### config.mk
export PLATFORM = ihp-sg13g2
export DESIGN_NAME = four_bit_full_adder
export DESIGN_NICKNAME = d
export VERILOG_FILES = /design/src/rtl/four_bit_full_adder_pkg.sv /design/src/rtl/full_adder.sv /design/src/rtl/four_bit_full_adder.sv
export SDC_FILE = /design/constraint.sdc
export NUM_CORES = 1
export LEC_CHECK = 0
export BUFFER_PORTS_ARGS = -buffer_cell sg13g2_buf_2
export CAP_MARGIN = 20
export CORE_AREA = 25 25 88 91
export DETAILED_ROUTE_END_ITERATION = 8
export DIE_AREA = 0 0 113 116
export GPL_ROUTABILITY_DRIVEN = 0
export PLACE_DENSITY = 0.33
export SLEW_MARGIN = 25
export SYNTH_ARGS = -nofsm -noshare
export SYNTH_HDL_FRONTEND = slang
export SYNTH_HIERARCHICAL = 1
export SYNTH_SLANG_ARGS = --single-unit
### constraint.sdc
create_clock -name clk -period 1.3 [get_ports clk]
set_clock_uncertainty 0.05 [all_clocks]
set_input_delay 0.195 -clock clk [delete_from_list [all_inputs] [get_ports clk]]
set_output_delay 0.195 -clock clk [all_outputs]
set_load 0.1 [all_outputs]
### src/rtl/four_bit_full_adder_pkg.sv
// Shared width and operand type for the registered ripple-carry adder.
package four_bit_full_adder_pkg;

   localparam int ADDER_WIDTH = 4;

   typedef logic [ADDER_WIDTH-1:0] operand_t;

endpackage : four_bit_full_adder_pkg

### src/rtl/full_adder.sv
// One-bit full-adder cell; purely combinational link in the ripple chain.
module full_adder (
   input  logic a,
   input  logic b,
   input  logic cin,
   output logic s,
   output logic cout
);

   logic p;

   // Propagate term is shared by the sum and the carry-out.
   assign p    = a ^ b;
   assign s    = p ^ cin;
   assign cout = (a & b) | (cin & p);

endmodule : full_adder

### src/rtl/four_bit_full_adder.sv
// Registered ripple-carry adder: {Cout, S} = A + B + Cin, one cycle after sampling.
module four_bit_full_adder
   import four_bit_full_adder_pkg::*;
#(
   parameter int WIDTH = ADDER_WIDTH
) (
   input  logic             clk,
   input  logic             rst_n,
   input  logic [WIDTH-1:0] A,
   input  logic [WIDTH-1:0] B,
   input  logic             Cin,
   output logic [WIDTH-1:0] S,
   output logic             Cout
);

   logic [WIDTH:0]   c;
   logic [WIDTH-1:0] s_d;
   logic [WIDTH-1:0] s_q;
   logic             cout_q;

   assign c[0] = Cin;

   for (genvar i = 0; i < WIDTH; i++) begin : g_cell
      full_adder u_fa (
         .a    (A[i]),
         .b    (B[i]),
         .cin  (c[i]),
         .s    (s_d[i]),
         .cout (c[i+1])
      );
   end

   // NOTE: non-blocking assignments keep every register sampling pre-edge values.
   always_ff @(posedge clk or negedge rst_n) begin
      if (!rst_n) begin
         s_q    <= '0;
         cout_q <= 1'b0;
      end else begin
         s_q    <= s_d;
         cout_q <= c[WIDTH];
      end
   end

   assign S    = s_q;
   assign Cout = cout_q;

endmodule : four_bit_full_adder

==> impl_metrics.yaml, run 1 <==
final_layout:
  syn_to_final_growth_pct: 40.24
  final_nets: 58
  layout-drive-gt1-share_pct: 39.13
  fin_area_um2: 638.7
  diodes: 0
  postLayoutCoreUtil_pct: 15.93
yosys:
  synth.net_count: 36
  postSynthAreaPerCell_um2: 18.22
  ys_warn_count: 7
  synth_top_area_share_pct: 53.78
  syn_inst: 25
  ys_ff_latch: 5
  ys_seq_area_share_pct: 53.78
  ys_top_cells_by_area: "dfrbpq_1 54%, xnor2_1 25%, nor2_1 13%"
  yosys.area.top_type: "dfrbpq_1"
  yosysUniqueCellTypes: 4
  syn-cell-area_um2: 455.4
pwr:
  clkPwrFrac_pct: 17.7
  switching_share_pct: 32.35
  p_sw_mw: 0.1538
  max-vdd-ir-drop_mv: 0.8581
  combPwrFrac_pct: 32.0
  p_leak_nw: 210.6
  powerDensity_nw_per_um2: 744.3
  pwr-share-seq_pct: 50.3
  p_int_mw: 0.3213
floorplanning:
  die_h_um: 116
  initial_core_util_pct: 11.36
  core_area_um2: 4010
  tapCellCount: 0
  fp-row-count: 17
  die_x_um: 113
  pin_count: 16
  die-area_um2: 13110
worst_setup_path:
  slowest_stage: "nor2_1"
  cp_cell_sequence: "buf_2 -> a21oi_1 -> nor2_1 -> a21oi_1 -> nor2_1 -> a21oi_1 -> nor2_1 -> xnor2_1 -> xnor2_1"
  crit_family: "simple AND/OR/NAND/NOR gates"
  cpPeakStageDelay_ps: 130
  crit_buf_inv: 1
  critPathLaunchType: "input pin"
  path_max_fanout: 3
  crit_arrival_ps: 1050
  end_kind: "register"
  critPathKind: "input pin to register"
  worstPathRequired_ps: 1260
clock_network:
  cts_tree: "done"
  cts_resized: 0
  cts-root-buf: "buf_2"
  postCtsHoldBufs: 0
  cts.sinks: 5
  clk_pin_slew_ps: 40
  post-cts-setup-buffer-count: 0
  cts_max_path_buffers: 2
  htree_levels: 1
  cts_made_buffers: 3
drt:
  dr.pass1.iters: 2
  ant_nets: 0
  vias: 208
  drt_iter0_drc: 12
  viasPerCell: 4.522
  routed_wl_um: 1056
  drc: 0
  wire_per_inst_um: 22.96
timing:
  finalSetupViolations: 0
  fin_crit_sh_pct: 83.96
  drv_fanout: 0
  maxSlewViolCount: 0
  relSlewSlack_pct: 91.34
  fin_ws_ps: 208.5
  fmax_mhz: 916.2
  hold_viol: 0
  tns_ps: 0
  tightest_slew_ps: 217.1
  fin_crit_ps: 1091
  rsz0062_at_grt: "false"
placed_design:
  placed_area_um2: 606.0
  portBuffers: 15
  place_ws_ps: 50.17
global_route:
  grt_pass1_wl_um: 1461
  antenna_found_initial: 0
  grt_pass1_vias: 219
  grt-ovfl-total: 0
  track_usage_pct: 1.229
  grt_start_max_net_pins: 6
flow_run:
  maxCapViolCount: 0
status:
  status: "complete, no violations"
hold_path:
  min_path_type: "input pin to register"
[registers in the layout, indices dropped and copies added (netlist names)]
| signal | cells |
|---|---|
| S | 4 |
| Cout | 1 |
[cell usage in the layout (no fill, tap or decap), drive strengths merged]
| master | n |
|---|---|
| xnor2 | 8 |
| dfrbpq | 5 |
| a21oi | 4 |
| buf | 20 |
| nor2 | 8 |
| inv | 1 |
[area by class of cell]
class	instances	area [um^2]
flip-flops and latches	5	244.9
repair buffers	17	150.6
fillers	309	3371
multi-input cells	20	210.5
clock buffers	3	27.22
clock inverters	1	5.443
[cell usage after synthesis]
| cell | n |
|---|---|
| nor2_1 | 8 |
| xnor2_1 | 8 |
| dfrbpq_1 | 5 |
| a21oi_1 | 4 |
[power by group through the flow]
stage	registers (mW)	logic [mW]	clock network (mW)
3_3_place_gp	0.241	0.154	0
6_report	0.239	0.152	0.0839
4_1_cts	0.239	0.156	0.0875
3_5_place_dp	0.241	0.155	0
5_1_grt	0.241	0.160	0.0934
2_1_floorplan	0.329	0.0250	0
[layer usage]
metal / wire, um / global-route usage, % / share of wire [%] / vias up
Metal5: 0 / 0 / 0 / -
Metal4: 0 / 0 / 0 / 0
Metal3: 411 / 1.876 / 39 / 0
Metal2: 644 / 3.165 / 61 / 83
Metal1: - / - / - / 125
[metrics by stage]
stage	hold WS (ps)	total power [mW]	cells
after floorplan	228.5	0.3539	25
after global placement	306.0	0.3955	42
after detailed placement	305.0	0.3962	42
after CTS	152.5	0.4825	46
after global routing	157.1	0.4944	46
final	157.5	0.4753	46
[logic make-up (layout without fill, tap and decap cells)]
| family | count (synthesis) | in the layout | synth area share, % |
|---|---|---|---|
| compound gates | 4 | 4 | 7.968 |
| xor+xnor | 8 | 8 | 25.50 |
| buf+inv | 0 | 21 | 0 |
| flops | 5 | 5 | 53.78 |
| simple gates | 8 | 8 | 12.75 |
[path summary, 6_finish.rpt]
path / cells after the start / slack [ps] / to / startpoint
worst max-delay path: 9 / 210 / S[3]$_DFF_PN0_ / Cin
worst min-delay path: 2 / 160 / S[0]$_DFF_PN0_ / A[0]
max in group asynchronous: 1 / 960 / S[3]$_DFF_PN0_ / rst_n
min in group asynchronous: 1 / 220 / S[0]$_DFF_PN0_ / rst_n
Note: power is estimated with default switching activity, not from simulation.
==> run 2, diff against run 1 <==
==> constraint.sdc (replaced) <==
create_clock -name clk -period 1.1 [get_ports clk]
set_clock_uncertainty 0.05 [all_clocks]
set_input_delay 0.165 -clock clk [delete_from_list [all_inputs] [get_ports clk]]
set_output_delay 0.165 -clock clk [all_outputs]
set_load 0.1 [all_outputs]
==> impl_metrics.yaml, run 2 (synthesis results as in run 1) <==
worst_setup_path:
  worstPathRequired_ps: 1070
  critPathLaunchType: "input pin"
  path_max_fanout: 3
  end_kind: "register"
  critPathKind: "input pin to register"
  crit_arrival_ps: 930
drt:
  routed_wl_um: 1047
  metal2Wirelength_um: 630
  drc: 0
  vias: 215
  viasPerCell: 4.300
  routed-wl-metal3_um: 416
  wire_per_inst_um: 20.94
  dr.pass1.iters: 2
  drt_iter0_drc: 14
  ant_nets: 0
  dr_wl_metal4_um: 0
final_layout:
  layout-drive-gt1-share_pct: 40.00
  syn_to_final_growth_pct: 48.21
  multiInputGateArea_um2: 217.7
  fin_area_um2: 675.0
  postLayoutCoreUtil_pct: 16.83
  final_nets: 62
  stdcell_count: 50
  register_area_um2: 244.9
  final_common_cell: "buf_2"
  nFillCells: 301
  mostFrequentLayoutCells: "18 x buf_2, 8 x xnor2_1, 6 x nor2_1, 6 x buf_1, 5 x dfrbpq_1"
  diodes: 0
  largest_reg_flops: 4
placed_design:
  dp_hpwl_um: 952.7
  portBuffers: 15
  dp.cells: 46
  placed_area_um2: 635.0
  place_ws_ps: -88.00
floorplanning:
  tapCellCount: 0
  pin_count: 16
  initial_core_util_pct: 11.36
  die-area_um2: 13110
  fp-row-count: 17
  die_x_um: 113
  core_area_um2: 4010
  die_h_um: 116
global_route:
  grt_pass1_wl_um: 1396
  antenna_found_initial: 0
  grt-ovfl-total: 0
  track_usage_pct: 1.190
  grt_start_max_net_pins: 6
  grt_pass1_vias: 211
timing:
  relSlewSlack_pct: 91.33
  rsz0062_at_grt: "false"
  tightest_slew_ps: 217.5
  hold_viol: 0
  finalSetupViolations: 0
  maxSlewViolCount: 0
  drv_fanout: 0
  fin_ws_ps: 137.4
  fmax_mhz: 1039
  fin_crit_sh_pct: 87.51
  fin_crit_ps: 962.6
flow_run:
  maxCapViolCount: 0
clock_network:
  cts-root-buf: "buf_2"
  cts.sinks: 5
  cts_tree: "done"
  postCtsHoldBufs: 0
  htree_levels: 1
  cts_made_buffers: 3
  cts_max_path_buffers: 2
  clk_pin_slew_ps: 30
hold_path:
  min_path_type: "input pin to register"
pwr:
  p_leak_nw: 209.6
  max-vdd-ir-drop_mv: 1.995
  powerDensity_nw_per_um2: 837.3
status:
  status: "complete, no violations"
run 2: path summary, 6_finish.rpt:
path	slack [ps]	start	endpoint	cells after the start
worst max-delay path	140	Cin	Cout$_DFF_PN0_	10
worst min-delay path	130	A[1]	S[1]$_DFF_PN0_	2
max in group asynchronous	800	rst_n	Cout$_DFF_PN0_	1
min in group asynchronous	180	rst_n	S[0]$_DFF_PN0_	1
run 2: critical path, cell delays in order:
cell     delay [ps]
buf_2            60
a21oi_1          70
nor2_2           80
a21oi_1          90
nor2_2           80
a21oi_1          80
nor2_1           90
buf_1           100
a21oi_1          60
nor2_1           50
run 2: stage by stage:
stage | hold WS (ps) | setup TNS (ps) | total power [mW]
6_report | 131.8 | 0 | 0.5652
5_1_grt | 121.9 | 0 | 0.5866
4_1_cts | 130.4 | 0 | 0.5700
3_5_place_dp | 280.9 | -175.3 | 0.4716
3_3_place_gp | 280.2 | -127.7 | 0.4710
2_1_floorplan | 198.5 | 0 | 0.4182
run 2: metal layers:
metal   vias to the layer above  share of wire (%)  GRT usage, %
Metal4                        0                  0             0
Metal1                      133                  -             -
Metal5                        -                  0             0
Metal2                       82                 60         3.129
Metal3                        0                 40         1.764
run 2: cell type report:
| cell class | count | area share [%] |
|---|---|---|
| Clock inverter | 1 | 0.8065 |
| Timing Repair Buffer | 21 | 26.61 |
| Clock buffer | 3 | 4.032 |
| Multi-Input combinational cell | 20 | 32.26 |
| Sequential cell | 5 | 36.29 |
run 2: power breakdown:
| group | total (mW) | internal (mW) | switching [mW] |
|---|---|---|---|
| logic | 0.185 | 0.0481 | 0.137 |
| clock network | 0.0975 | 0.0560 | 0.0413 |
| registers | 0.283 | 0.279 | 0.00370 |
| total | 0.565 | 0.383 | 0.182 |
run 2: what timing repair did:
action	CTS	global route
setup endpoints to repair	0	2
setup buffers	0	0
gates resized for setup	0	2
==> run 3, diff against run 2 <==
--- a/config.mk
+++ b/config.mk
@@ -7,11 +7,13 @@
 export LEC_CHECK = 0
 export BUFFER_PORTS_ARGS = -buffer_cell sg13g2_buf_2
 export CAP_MARGIN = 20
+export CELL_PAD_IN_SITES_DETAIL_PLACEMENT = 0
+export CELL_PAD_IN_SITES_GLOBAL_PLACEMENT = 1
 export CORE_AREA = 25 25 88 91
 export DETAILED_ROUTE_END_ITERATION = 8
 export DIE_AREA = 0 0 113 116
 export GPL_ROUTABILITY_DRIVEN = 0
-export PLACE_DENSITY = 0.33
+export PLACE_DENSITY = 0.39
 export SLEW_MARGIN = 25
 export SYNTH_ARGS = -nofsm -noshare
 export SYNTH_HDL_FRONTEND = slang
==> impl_metrics.yaml, run 3 (synthesis results as in run 1) <==
final_layout:
  largest_reg_flops: 4
  fin_area_um2: 667.7
  syn_to_final_growth_pct: 46.61
  layout-drive-gt1-share_pct: 40.82
  nFillCells: 310
  mostFrequentLayoutCells: "18 x buf_2, 8 x xnor2_1, 6 x nor2_1"
  diodes: 0
  final_nets: 61
  final_common_cell: "buf_2"
drt:
  dr_wl_metal4_um: 0
  metal2Wirelength_um: 581
  wire_per_inst_um: 22.35
  routed_wl_um: 1095
  viasPerCell: 4.694
  vias: 230
  routed-wl-metal3_um: 514
  drc: 0
  drt_iter0_drc: 11
  dr.pass1.iters: 3
  ant_nets: 0
pwr:
  powerDensity_nw_per_um2: 849.5
  max-vdd-ir-drop_mv: 0.7759
  p_leak_nw: 209.1
  power_mw: 0.5672
floorplanning:
  die_x_um: 113
  die-area_um2: 13110
  pin_count: 16
  fp-row-count: 17
  die_h_um: 116
  initial_core_util_pct: 11.36
  tapCellCount: 0
  core_area_um2: 4010
worst_setup_path:
  slowest_stage: "xnor2_1"
  worstPathRequired_ps: 1060
  crit_cells: 9
  path_max_fanout: 3
  critPathLaunchType: "input pin"
  cp_cell_sequence: "buf_2 -> a21oi_1 -> nor2_2 -> a21oi_1 -> nor2_2 -> a21oi_1 -> nor2_1 -> xnor2_1 -> xnor2_1"
  crit_buf_inv: 1
  crit_arrival_ps: 930
  end_kind: "register"
  critPathKind: "input pin to register"
  crit_family: "simple AND/OR/NAND/NOR gates"
  crit_path_frequent_cell: "a21oi_1"
  cpPeakStageDelay_ps: 110
timing:
  drv_fanout: 0
  maxSlewViolCount: 0
  fmax_mhz: 1036
  tightest_slew_ps: 216.9
  finalSetupViolations: 0
  rsz0062_at_grt: "false"
  hold_viol: 0
  fin_crit_sh_pct: 87.74
  fin_crit_ps: 965.2
  relSlewSlack_pct: 91.35
clock_network:
  postCtsHoldBufs: 0
  clk_pin_slew_ps: 40
  cts-root-buf: "buf_2"
  cts_tree: "done"
  cts_max_path_buffers: 2
  htree_levels: 1
  cts.sinks: 5
  cts_made_buffers: 3
placed_design:
  placed_area_um2: 627.8
  portBuffers: 15
hold_path:
  min_path_type: "input pin to register"
  whs_path_depth: 2
global_route:
  grt_pass1_wl_um: 1677
  antenna_found_initial: 0
  track_usage_pct: 1.299
  grt-ovfl-total: 0
  grt_start_max_net_pins: 6
  grt_pass1_vias: 268
status:
  status: "complete, no violations"
flow_run:
  maxCapViolCount: 0
## run 3: per-layer routing
layer   vias to the layer above  share of wire (%)  global-route usage, %
Metal1                      132                  -                      -
Metal4                        0                  0                      0
Metal2                       98                 53                  2.918
Metal5                        -                  0                      0
Metal3                        0                 47                  2.324
## run 3: metrics by stage
| step | setup slack (ps) | std cells | util [%] | hold WS (ps) | TNS [ps] |
|---|---|---|---|---|---|
| 6_report | 134.8 | 49 | 16.65 | 128.8 | 0 |
| 2_1_floorplan | 14.33 | 25 | - | 198.5 | 0 |
| 3_3_place_gp | -96.71 | 45 | 15.66 | 281.5 | -187.2 |
| 5_1_grt | 28.51 | 49 | 16.65 | 122.0 | 0 |
| 4_1_cts | 53.71 | 49 | 16.47 | 127.9 | 0 |
| 3_5_place_dp | -88.49 | 45 | 15.66 | 280.1 | -170.2 |
## run 3: area by class of cell
cell class                 count  area, um^2  share of cell area (%)
clock buffer                   3       27.22                   4.076
multi-input combinational     20       217.7                   32.61
timing repair buffer          20       172.4                   25.82
sequential                     5       244.9                   36.68
clock inverter                 1       5.443                  0.8152
## run 3: path summary, 6_finish.rpt
check	start	end	slack [ps]
worst max-delay path	Cin	S[3]$_DFF_PN0_	130
worst min-delay path	A[2]	S[2]$_DFF_PN0_	130
min in group asynchronous	rst_n	S[0]$_DFF_PN0_	180
max in group asynchronous	rst_n	Cout$_DFF_PN0_	800
## run 3: timing repair
item                       4_1_cts  5_1_grt
gates resized for setup          0        2
setup endpoints to repair        0        2
setup buffers                    0        0
## run 3: report_power, final
part | switching (mW) | internal [mW]
Clock | 0.0438 | 0.0561
Sequential | 0.00365 | 0.279
Combinational | 0.137 | 0.0472
Total | 0.185 | 0.382
